File: src/rtl/proj_pkg.sv
`default_nettype none
// ============================================================================
// Package     : proj_pkg
// Description : Shared FSM state type, timing constants and a sizing helper
//               for the single-step push-button conditioner.
// Revision    : 1.0 - initial release
// ============================================================================
package proj_pkg;

  // Button conditioner states
  typedef enum logic [2:0] {
    IDLE       = 3'd0,
    PRESS_DB   = 3'd1,
    HELD       = 3'd2,
    REPEAT     = 3'd3,
    RELEASE_DB = 3'd4
  } st_e;

  // Default timings at 50 MHz
  localparam int unsigned DEBOUNCE_10MS = 32'd500000;
  localparam int unsigned REPEAT_500MS  = 32'd25000000;
  localparam int unsigned REPEAT_100MS  = 32'd5000000;

  // Largest of three values, used to size the shared counter
  function automatic int unsigned max3(input int unsigned a,
                                       input int unsigned b,
                                       input int unsigned c);
    int unsigned m;
    m = a;
    if (b > m) m = b;
    if (c > m) m = c;
    return m;
  endfunction

endpackage
`default_nettype wire

File: src/rtl/sync_chain.sv
`default_nettype none
// ============================================================================
// Module      : sync_chain
// Description : STAGES-deep flop synchroniser for a single asynchronous bit,
//               cleared asynchronously by an active-low reset.
// Revision    : 1.0 - initial release
// ============================================================================
module sync_chain #(
  parameter int STAGES = 2
) (
  input  logic clk_i,
  input  logic rst_ni,
  input  logic d_i,
  output logic q_o
);

  logic [STAGES-1:0] sync_q;

  // Shift the raw input through the chain; the last stage is the safe copy
  always_ff @(posedge clk_i or negedge rst_ni) begin
    if (!rst_ni) sync_q <= '0;
    else         sync_q <= {sync_q[STAGES-2:0], d_i};
  end

  assign q_o = sync_q[STAGES-1];

endmodule
`default_nettype wire

File: src/rtl/step_pulse_gen.sv
`default_nettype none
// ============================================================================
// Module      : step_pulse_gen
// Description : Turns the raw single-step button into one-cycle step pulses:
//               synchronise, debounce press and release, emit one pulse per
//               press, optional auto-repeat while held, wrapping pulse count.
// Revision    : 1.0 - initial release
// ============================================================================
module step_pulse_gen
  import proj_pkg::*;
#(
  parameter int unsigned SYNC_STAGES     = 2,
  parameter int unsigned DEBOUNCE_CYCLES = DEBOUNCE_10MS,
  parameter int unsigned REPEAT_DELAY    = REPEAT_500MS,
  parameter int unsigned REPEAT_PERIOD   = REPEAT_100MS,
  parameter bit          REPEAT_EN       = 1'b1
) (
  input  logic       CLK,
  input  logic       Reset,
  input  logic       BI,
  output logic       OUT,
  output logic       Pressed,
  output logic [7:0] PressCount
);

  localparam int unsigned CW = $clog2(max3(DEBOUNCE_CYCLES, REPEAT_DELAY, REPEAT_PERIOD)) + 1;
  localparam int unsigned FW = $clog2(SYNC_STAGES + 1);

  localparam logic [CW-1:0] DB_LAST  = CW'(DEBOUNCE_CYCLES - 1);
  localparam logic [CW-1:0] RD_LAST  = CW'(REPEAT_DELAY - 1);
  localparam logic [CW-1:0] RP_LAST  = CW'(REPEAT_PERIOD - 1);
  localparam logic [CW-1:0] CNT_MAX  = '1;
  localparam logic [FW-1:0] FLUSHED  = FW'(SYNC_STAGES);

  logic          s;
  st_e           st_q, st_d;
  logic [CW-1:0] cnt_q, cnt_d;
  logic          pulse_d;
  logic          out_q;
  logic [7:0]    count_q;
  logic [FW-1:0] flush_q, flush_d;
  logic          armed_q, armed_d;

  sync_chain #(
    .STAGES (SYNC_STAGES)
  ) u_sync (
    .clk_i  (CLK),
    .rst_ni (Reset),
    .d_i    (BI),
    .q_o    (s)
  );

  // After reset the synchroniser holds stale zeros for SYNC_STAGES cycles.
  // Presses are only accepted once a genuinely released button has been
  // seen, so a button held through reset never steps.
  always_comb begin
    flush_d = (flush_q == FLUSHED) ? flush_q : flush_q + FW'(1);
    armed_d = armed_q | ((flush_q == FLUSHED) && !s);
  end

  // Next-state, counter and pulse decode
  always_comb begin
    st_d    = st_q;
    cnt_d   = cnt_q;
    pulse_d = 1'b0;
    case (st_q)
      IDLE: begin
        cnt_d = '0;
        if (s && armed_q) st_d = PRESS_DB;
      end
      PRESS_DB: begin
        if (!s) begin
          st_d  = IDLE;
          cnt_d = '0;
        end else if (cnt_q == DB_LAST) begin
          st_d    = HELD;
          cnt_d   = '0;
          pulse_d = 1'b1;
        end else begin
          cnt_d = cnt_q + CW'(1);
        end
      end
      HELD: begin
        if (!s) begin
          st_d  = RELEASE_DB;
          cnt_d = '0;
        end else if (REPEAT_EN && (cnt_q == RD_LAST)) begin
          st_d    = REPEAT;
          cnt_d   = '0;
          pulse_d = 1'b1;
        end else if (cnt_q != CNT_MAX) begin
          cnt_d = cnt_q + CW'(1);
        end
      end
      REPEAT: begin
        if (!s) begin
          st_d  = RELEASE_DB;
          cnt_d = '0;
        end else if (cnt_q == RP_LAST) begin
          cnt_d   = '0;
          pulse_d = 1'b1;
        end else begin
          cnt_d = cnt_q + CW'(1);
        end
      end
      RELEASE_DB: begin
        // A bounce back high returns to HELD without stepping again
        if (s) begin
          st_d  = HELD;
          cnt_d = '0;
        end else if (cnt_q == DB_LAST) begin
          st_d  = IDLE;
          cnt_d = '0;
        end else begin
          cnt_d = cnt_q + CW'(1);
        end
      end
      default: begin
        st_d  = IDLE;
        cnt_d = '0;
      end
    endcase
  end

  // State, counters, registered pulse and press counter
  always_ff @(posedge CLK or negedge Reset) begin
    if (!Reset) begin
      st_q    <= IDLE;
      cnt_q   <= '0;
      out_q   <= 1'b0;
      count_q <= 8'd0;
      flush_q <= '0;
      armed_q <= 1'b0;
    end else begin
      st_q    <= st_d;
      cnt_q   <= cnt_d;
      out_q   <= pulse_d;
      flush_q <= flush_d;
      armed_q <= armed_d;
      if (pulse_d) count_q <= count_q + 8'd1;
    end
  end

  assign OUT        = out_q;
  assign Pressed    = (st_q == HELD) || (st_q == REPEAT) || (st_q == RELEASE_DB);
  assign PressCount = count_q;

endmodule
`default_nettype wire

File: config.mk
export PLATFORM = ihp-sg13g2
export DESIGN_NAME = step_pulse_gen
export DESIGN_NICKNAME = d
export VERILOG_FILES = /design/src/rtl/proj_pkg.sv /design/src/rtl/sync_chain.sv /design/src/rtl/step_pulse_gen.sv
export SDC_FILE = /design/constraint.sdc
export NUM_CORES = 1
export LEC_CHECK = 0
export BUFFER_PORTS_ARGS = -buffer_cell sg13g2_buf_2
export CELL_PAD_IN_SITES_DETAIL_PLACEMENT = 1
export CELL_PAD_IN_SITES_GLOBAL_PLACEMENT = 1
export CORE_MARGIN = 25
export CORE_UTILIZATION = 38
export CTS_CLUSTER_SIZE = 4
export DETAILED_ROUTE_END_ITERATION = 10
export GPL_ROUTABILITY_DRIVEN = 0
export PLACE_DENSITY_LB_ADDON = 0.3
export SLEW_MARGIN = 30
export SYNTH_ARGS = -nofsm -noshare
export SYNTH_HDL_FRONTEND = slang
export SYNTH_SLANG_ARGS = --single-unit
File: constraint.sdc
create_clock -name CLK -period 1.83 [get_ports CLK]
set_clock_uncertainty 0.05 [all_clocks]
set_input_delay 0.0915 -clock CLK [delete_from_list [all_inputs] [get_ports CLK]]
set_output_delay 0.0915 -clock CLK [all_outputs]
set_load 0.03 [all_outputs]
==> results of run 1 <==
## state kept, by name (all words and copies together), names as in the netlist
| signal | count |
|---|---|
| flush_q | 2 |
| st_q | 3 |
| armed_q | 1 |
| PressCount | 8 |
| cnt_q | 26 |
| u_sync.sync_q | 2 |
| OUT | 1 |
## through the flow
| stage | std cells | setup slack (ns) | area, um^2 | hold WS, ns |
|---|---|---|---|---|
| 3_3_place_gp | 282 | 0.248 | 4500 | 0.132 |
| 3_5_place_dp | 282 | 0.261 | 4500 | 0.133 |
| 6_report | 297 | 0.229 | 4670 | 0.0429 |
| 2_1_floorplan | 254 | 0.408 | 4330 | 0.0737 |
| 5_1_grt | 297 | 0.0553 | 4670 | 0.0284 |
| 4_1_cts | 297 | 0.244 | 4670 | 0.0383 |
## cells in the final DEF, fill, tap and decap left out
cell	synthesis	layout
and3_1	5	5
xor2_1	16	16
or2_2	1	1
nand3b_1	1	1
a221oi_1	1	1
nand2_1	22	22
dlygate4sd3_1	0	1
and4_1	4	4
inv_2	1	1
nand4_1	16	16
a22oi_1	4	4
or3_1	1	1
nor2_1	20	20
nor2b_1	7	7
nand3_1	13	13
buf_4	1	9
and2_1	7	7
nor4_2	5	5
nand2b_1	3	3
nor4_1	3	3
mux2_1	5	5
dfrbpq_1	43	43
and4_2	1	1
a21o_1	3	3
nor2b_2	1	1
o21ai_1	18	18
xnor2_1	11	11
or2_1	1	1
inv_1	10	15
a21oi_1	14	14
or4_1	1	1
buf_2	2	12
buf_1	2	24
nor3_1	8	8
## cells by family after synthesis
| kind of cell | count (synthesis) |
|---|---|
| compound gates | 40 |
| xor+xnor | 27 |
| buf+inv | 19 |
| flops | 43 |
| mux | 5 |
| simple gates | 120 |
## timing repair
item | in CTS | in global routing
gates resized for setup | 0 | 0
setup buffers | 0 | 0
hold endpoints to repair | 1 | 0
hold buffers | 1 | 0
## area by class of cell
class	count	area [um^2]
Timing Repair Buffer	37	299
Sequential cell	43	2110
Clock inverter	5	27.2
Clock buffer	9	131
Fill cell	761	6160
Inverter	11	61.7
Multi-Input combinational cell	192	2040
## report_power, final
group / internal, uW / switching, uW / total [uW]
combinational: 22.0 / 49.6 / 71.6
sequential: 1270 / 6.69 / 1280
clock: 189 / 222 / 411
## synth_stat cells, drive strengths merged
| master | instances |
|---|---|
| a21o | 3 |
| a21oi | 14 |
| a221oi | 1 |
| a22oi | 4 |
| and2 | 7 |
| and3 | 5 |
| and4 | 5 |
| buf | 8 |
| dfrbpq | 43 |
| inv | 11 |
| mux2 | 5 |
| nand2 | 22 |
| nand2b | 3 |
| nand3 | 13 |
| nand3b | 1 |
| nand4 | 16 |
| nor2 | 20 |
| nor2b | 8 |
| nor3 | 8 |
| nor4 | 8 |
| o21ai | 18 |
| or2 | 2 |
| or3 | 1 |
| or4 | 1 |
| xnor2 | 11 |
| xor2 | 16 |
## path summary, 6_finish.rpt
check	to	slack [ns]
worst max-delay path	st_q[0]$_DFFE_PN0P_	0.23
worst min-delay path	cnt_q[2]$_DFFE_PN0P_	0.04
worst max register to register	st_q[0]$_DFFE_PN0P_	0.23
worst min register to register	u_sync.sync_q[1]$_DFF_PN0_	0.15
max in group asynchronous	cnt_q[22]$_DFFE_PN0P_	1.15
min in group CLK	u_sync.sync_q[1]$_DFF_PN0_	0.15
## metal layers
metal   routed length [um]  share of wire  vias up  global-route usage
Metal1                   -              -     1016                   -
Metal2                4220           0.52      892               0.124
Metal3                3820           0.47       21              0.0800
Metal4                 137          0.017        0            0.000751
Metal5                   0              0        -                   0
==> flow_summary.yaml, run 1 <==
worst_setup_path:
  crit_chain: "and4_1, and4_1, nand4_1, a22oi_1, nand4_1, o21ai_1"
  critPathTopFamily: "simple AND/OR/NAND/NOR gates"
  rr_worst_depth: 6
  slowest_stage: "a22oi_1"
  critPathLaunch: "cnt_q[1]$_DFFE_PN0P_"
  critical_path_buf_inv_count: 0
  cp.depth: 6
  r2r_start: "cnt_q[1]$_DFFE_PN0P_"
  cp_max_fo: 7
  end_kind: "flip-flop"
  critPathLaunchType: "flip-flop"
  crit_required_ns: 1.88
  cp_slowest_stage_delay_ns: 0.28
  critical_path_arrival_ns: 1.65
  path_class: "reg2reg"
clock_network:
  clk_pin_slew_worst_paths_ns: 0.04
  cts_tree: "built"
  cts_root_buf: "buf_4"
  cts.path.max_buffers: 2
  clk_latency_ns: 0.24
  htreeDepth: 3
  cts_sinks: 43
  cts_buffers: 9
pwr:
  p_leak_uw: 0.376
  power.density_nw_per_um2: 376
  irDropWorstVdd_mv: 2.30
  power.total_uw: 1760
timing:
  fin_crit_sh: 0.875
  hold_viol: 0
  drv_fanout: 0
  drv_slew: 0
  min_period_ns: 1.60
  worst_pin_slew_ns: 0.408
  max_freq_mhz: 625
  finalSetupTns_ns: 0
  relSlewSlack: 0.837
  rsz0062_at_grt: "no"
  setup_viol: 0
floorplan:
  dieArea_um2: 24600
  rows: 27
  die_y_um: 157
  n_tap_cell: 0
  core_area_um2: 10800
  ioPinCount: 13
  initial_utilization: 0.400
  dieWidth_um: 157
hold_path:
  hp-class: "in2async"
route:
  totalWireLength_um: 8180
  via_count: 1929
  wl_per_cell_um: 27.6
  antenna_left: 0
  drt_pass1_iterations: 4
  via_per_inst: 6.49
  drc_errors: 0
  drtIter0Drc: 100
synthesis:
  synth_xor_area_frac: 0.0905
  synthMuxAreaShare: 0.0209
  synth.top_cell.area_share: 0.486
  syn_area_um2: 4330
  synth.largest_area_cell: "dfrbpq_1"
  synth_compound_area_frac: 0.0892
  yosys.area_share.simple: 0.271
  synthTopCellsByArea: "dfrbpq_1 49%, xor2_1 5.4%, nand4_1 4.0%"
  ys_ff_latch: 43
  synth_comb_area_leader: "simple AND/OR/NAND/NOR gates"
  synth_nets: 257
  ys_seq_area_frac: 0.486
  postSynthCellCount: 254
  avgSynthCellArea_um2: 17.1
  synth_warnings: 1
  yosysUniqueCellTypes: 34
run:
  cap_violations: 0
global_route:
  grt_usage: 0.0499
  grt_max_degree: 9
  grt_pass1_wl_um: 13600
  grt_pass1_vias: 2128
  antenna_found_initial: 0
  gr-total-overflow: 0
layout:
  drive_gt1_frac: 0.101
  nets: 297
  areaGrowthSynthToFinish_pct: 7.83
  antenna-diode-count: 0
  utilization: 0.431
placement:
  post-dp-hpwl_um: 6290
  io_buffers: 12
status:
  status: "complete, no violations"
Power figures use the tool's default switching activity.
==> run 2, diff against run 1 <==
Settings changed: ABC_AREA set to 1.
==> run 2 against run 1 <==
- core utilization grew 5.6 points
- the flow now finishes with violations (negative setup slack)
- routed wire length is 13% higher
- register-to-register slack worse by 0.31 ns
- hold slack improved by 0.10 ns
- cell area is 13% higher
- synthesized cell count rose by 19%
- combinational power rose to 5.0 times the previous value
- highest routed layer is now Metal5
==> flow_summary.yaml, run 2 <==
run:
  cap_violations: 0
layout:
  drive_gt1_frac: 0.177
  final_common_cell: "buf_1"
  most-common-layout-cells: "64 x buf_1, 53 x nand2_1, 46 x inv_1"
  design_area_um2: 5280
  antenna-diode-count: 0
  nets: 399
  top_register: "cnt_q"
  largest_reg_flops: 26
  areaGrowthSynthToFinish_pct: 21.4
placement:
  post-dp-hpwl_um: 7020
  io_buffers: 12
  place_ws_ns: -0.0492
  dpl_cell_area_um2: 4740
hold_path:
  holdPathEnd: "u_sync.sync_q[1]$_DFF_PN0_"
  worstHoldPathCells: 0
  hold_start: "u_sync.sync_q[0]$_DFF_PN0_"
  hp-class: "reg2reg"
timing:
  finalSetupTns_ns: -0.930
  rsz0062_at_grt: "yes"
  drv_fanout: 0
  drv_slew: 0
  relSlewSlack: 0.897
  fin_ws_ns: -0.0774
  worst_pin_slew_ns: 0.258
  min_period_ns: 1.91
  setup_viol: 26
  fin_crit_sh: 1.04
  max_freq_mhz: 524
  hold_viol: 0
synthesis:
  synth_most_common_cell: "nand2_1"
  synth_common_cells: "55 x nand2_1, 43 x dfrbpq_1, 43 x inv_1, 37 x nand3_1, 25 x nor2_1"
  yosysUniqueCellTypes: 21
  synth_comb_area_leader: "simple AND/OR/NAND/NOR gates"
  ys_seq_area_frac: 0.485
  ys.flop_type: "dfrbpq_1"
  synth_compound_area_frac: 0.0422
  avgSynthCellArea_um2: 14.4
  synth.top_cell.area_share: 0.485
  syn_area_um2: 4350
  synth_nets: 305
  synthMuxAreaShare: 0
  postSynthCellCount: 302
  yosys.area_share.simple: 0.382
  ys_ff_latch: 43
  synth_xor_area_frac: 0.0267
  synthTopCellsByArea: "dfrbpq_1 48%, nand2_1 9.2%, nand3_1 7.7%"
  synth.largest_area_cell: "dfrbpq_1"
  synth_warnings: 1
route:
  drt_pass1_iterations: 4
  drc_errors: 0
  totalWireLength_um: 9250
  via_per_inst: 5.76
  drtIter0Drc: 88
  wl_per_cell_um: 23.1
  via_count: 2309
  antenna_left: 0
pwr:
  irDropWorstVdd_mv: 4.05
  power.total_uw: 2140
  power.density_nw_per_um2: 405
  p_leak_uw: 0.329
global_route:
  grt_usage: 0.0534
  grt_max_degree: 9
  grt_pass1_vias: 2466
  grt_pass1_wl_um: 14700
  antenna_found_initial: 0
  gr-total-overflow: 0
clock_network:
  cts_tree: "built"
  clk_latency_ns: 0.24
  cts_sinks: 43
  cts_buffers: 9
  htreeDepth: 3
  cts.path.max_buffers: 2
  clk_pin_slew_worst_paths_ns: 0.05
  cts_root_buf: "buf_4"
floorplan:
  core_area_um2: 10800
  rows: 27
  ioPinCount: 13
  n_tap_cell: 0
  dieArea_um2: 24600
  initial_utilization: 0.402
  die_y_um: 157
  dieWidth_um: 157
status:
  violations: "negative setup slack"
  status: "finished with violations"
worst_setup_path:
  end_kind: "flip-flop"
  cp_max_fo: 5
  critPathLaunch: "cnt_q[2]$_DFFE_PN0P_"
  r2r_setup_slack_ns: -0.08
  timing.rr.end: "cnt_q[20]$_DFFE_PN0P_"
  path_class: "reg2reg"
  rr_worst_depth: 14
  critical_path_arrival_ns: 1.98
  crit_required_ns: 1.91
  r2r_start: "cnt_q[2]$_DFFE_PN0P_"
  critPathLaunchType: "flip-flop"
run 2: cell types whose count changed after synthesis, sizes merged, moves of 6 or more:
cell	before	now
buf	8	2
xnor2	11	4
nand2	22	76
o21ai	18	9
inv	11	43
nand3	13	37
xor2	16	4
a21oi	14	7
run 2: report_power, final:
part	total, uW	internal, uW	switching, uW
Combinational	355	116	238
Sequential	1350	1330	22.4
Clock	431	201	229
run 2: layout make-up:
type | instances | area (um^2)
multi-input combinational | 214 | 2030
fill | 799 | 5550
clock buffer | 11 | 145
inverter | 43 | 238
timing repair buffer | 85 | 728
sequential | 43 | 2110
clock inverter | 5 | 27.2
run 2: what timing repair did:
action,4_1_cts,5_1_grt
setup endpoints to repair,29,32
endpoints found under the hold margin,1,3
pin swaps,1,5
setup buffers,24,7
gates resized for setup,4,19
hold buffers,1,1
run 2: worst max-delay path, cell delays in order (launching register included):
cell and delay (ns):
dfrbpq_1 0.19, nand3_1 0.12, nor3_2 0.10, nand4_1 0.17, nor3_2 0.11, nand4_1 0.17, nor3_2 0.12, nand4_1 0.15
nor3_2 0.11, nand4_1 0.12, inv_1 0.06, nand2_2 0.11, buf_1 0.11, buf_8 0.08, nand2_2 0.02
run 2: worst max-delay path by stage:
stage / to / cells after the start
floorplan: cnt_q[1]$_DFFE_PN0P_ / 13
global placement: PressCount[6]$_DFFE_PN0P_ / 12
detailed placement: PressCount[6]$_DFFE_PN0P_ / 12
CTS: cnt_q[18]$_DFFE_PN0P_ / 13
global route: cnt_q[21]$_DFFE_PN0P_ / 14
finish: cnt_q[20]$_DFFE_PN0P_ / 14
run 2: cells by family (layout without fill, tap and decap cells):
kind of cell              count (synthesis)  in the layout
DFF                                      43             43
xor gates and xnor gates                  8              8
and+or+nand+nor                         187            187
AOI/OAI and AO/OA                        19             19
buffers and inverters                    45            144
run 2: stage by stage:
| step | hold WS (ns) | instances | util |
|---|---|---|---|
| global route | 0.153 | 401 | 0.487 |
| global placement | 0.133 | 355 | 0.438 |
| detailed placement | 0.134 | 355 | 0.438 |
| floorplan | 0.0737 | 302 | - |
| finish | 0.147 | 401 | 0.487 |
| CTS | 0.00992 | 396 | 0.475 |
run 2: routing by layer:
layer | routed length (um) | global-route usage | share of wire
Metal3 | 3960 | 0.0810 | 0.43
Metal5 | 29 | 0.00147 | 0.0031
Metal2 | 5010 | 0.135 | 0.54
Metal4 | 246 | 0.00207 | 0.027
==> run 3, diff against run 2 <==
Settings changed: CORE_UTILIZATION 38 to 25.
==> run 3 against run 2 <==
- the flow still finishes with violations (negative setup slack)
- maximum frequency shrank 1.3%
- first-iteration DRC count shrank 31%
- via count shrank 0.78%
- highest routed layer is now Metal4
==> flow_summary.yaml, run 3 (synthesized netlist as in run 2, its figures left out) <==
status:
  status: "finished with violations"
  violations: "negative setup slack"
clock_network:
  cts_sinks: 43
  cts_tree: "built"
  cts_root_buf: "buf_4"
  clk_latency_ns: 0.23
  htreeDepth: 3
  cts_buffers: 9
  cts.path.max_buffers: 2
  clk_pin_slew_worst_paths_ns: 0.05
floorplan:
  dieArea_um2: 33100
  core_area_um2: 16800
  initial_utilization: 0.258
  dieWidth_um: 182
  die_y_um: 182
  n_tap_cell: 0
  ioPinCount: 13
  rows: 34
timing:
  finalSetupTns_ns: -2.05
  hold_viol: 0
  relSlewSlack: 0.893
  min_period_ns: 1.93
  setup_viol: 26
  fin_ws_ns: -0.103
  drv_fanout: 0
  worst_pin_slew_ns: 0.268
  fin_crit_sh: 1.06
  max_freq_mhz: 517
  drv_slew: 0
  rsz0062_at_grt: "yes"
worst_setup_path:
  timing.rr.end: "cnt_q[18]$_DFFE_PN0P_"
  crit_required_ns: 1.88
  cp_max_fo: 7
  critPathLaunchType: "flip-flop"
  critical_path_arrival_ns: 1.98
  end_kind: "flip-flop"
  critPathLaunch: "cnt_q[0]$_DFFE_PN0P_"
  r2r_setup_slack_ns: -0.10
  path_class: "reg2reg"
  r2r_start: "cnt_q[0]$_DFFE_PN0P_"
  rr_worst_depth: 13
placement:
  io_buffers: 12
  post-dp-hpwl_um: 7580
  dpl.cell_count: 375
layout:
  antenna-diode-count: 0
  largest_reg_flops: 26
  utilization: 0.316
  areaGrowthSynthToFinish_pct: 22.6
  top_register: "cnt_q"
  most-common-layout-cells: "70 x buf_1, 53 x nand2_1, 43 x inv_1"
  nets: 409
  drive_gt1_frac: 0.203
  stdcell_count: 409
  final_common_cell: "buf_1"
global_route:
  grt_pass1_vias: 2486
  grt_max_degree: 9
  antenna_found_initial: 0
  grt_usage: 0.0411
  grt_pass1_wl_um: 15800
  gr-total-overflow: 0
route:
  drt_pass1_iterations: 4
  maxUsedRoutingLayer: "Metal4"
  drtIter0Drc: 61
  wl_metal4_um: 119
  via_per_inst: 5.60
  totalWireLength_um: 9630
  drc_errors: 0
  via_count: 2291
  route.metal3.wl_um: 4060
  wl_per_cell_um: 23.5
  metal2Wirelength_um: 5440
  antenna_left: 0
pwr:
  power.density_nw_per_um2: 405
  power.total_uw: 2160
  irDropWorstVdd_mv: 5.64
  p_leak_uw: 0.702
run:
  cap_violations: 0
hold_path:
  hp-class: "in2async"
## run 3: cell types whose count changed in the layout (fill, tap and decap cells not counted), sizes merged
cell and change:
buf +9, dlygate4sd3 -1
## run 3: worst max path at each step
stage / endpoint / cells past startpoint
final: cnt_q[18]$_DFFE_PN0P_ / 13
after global routing: cnt_q[18]$_DFFE_PN0P_ / 13
after CTS: cnt_q[17]$_DFFE_PN0P_ / 13
after detailed placement: PressCount[5]$_DFFE_PN0P_ / 15
after global placement: PressCount[6]$_DFFE_PN0P_ / 13
after floorplan: cnt_q[1]$_DFFE_PN0P_ / 13
## run 3: critical path, stage by stage, from the launching register on
cell and delay, ns:
dfrbpq_2 0.19, nand3_1 0.12, nor3_2 0.12, nand4_1 0.16
nor3_2 0.14, nand4_1 0.16, nor3_2 0.11, nand4_1 0.17
nor3_2 0.11, nand4_1 0.13, inv_1 0.07, nand2_2 0.10
buf_4 0.13, o21ai_1 0.04
## run 3: area by class of cell
type / instances / area [um^2]
Clock buffer: 9 / 131
Clock inverter: 5 / 27.2
Fill cell: 1275 / 11500
Inverter: 43 / 243
Multi-Input combinational cell: 214 / 2050
Sequential cell: 43 / 2110
Timing Repair Buffer: 95 / 767
## run 3: layer usage
metal | track usage | up-vias
Metal1 | - | 1231
Metal2 | 0.105 | 1039
Metal3 | 0.0636 | 21
Metal4 | 0.000807 | 0
Metal5 | 0 | -
## run 3: metrics by stage
step | cell area [um^2] | hold slack, ns | setup slack (ns)
CTS | 5230 | 0.0443 | -0.0813
finish | 5330 | 0.0470 | -0.103
global route | 5330 | 0.0252 | -0.305
global placement | 4900 | 0.134 | -0.0449
floorplan | 4350 | 0.0737 | -0.226
detailed placement | 4900 | 0.136 | -0.0776
## run 3: timing repair
item | CTS | global route
resized for setup | 8 | 21
hold buffers | 1 | 0
pin swaps | 3 | 13
setup buffers | 17 | 8
setup endpoints to repair | 29 | 34
gates cloned | 0 | 0
hold endpoints to repair | 1 | 0
## run 3: power by group
group	total, uW	switching, uW	internal (uW)
Clock	413	224	189
Combinational	393	259	134
Sequential	1350	23.9	1330
Total	2160	506	1650
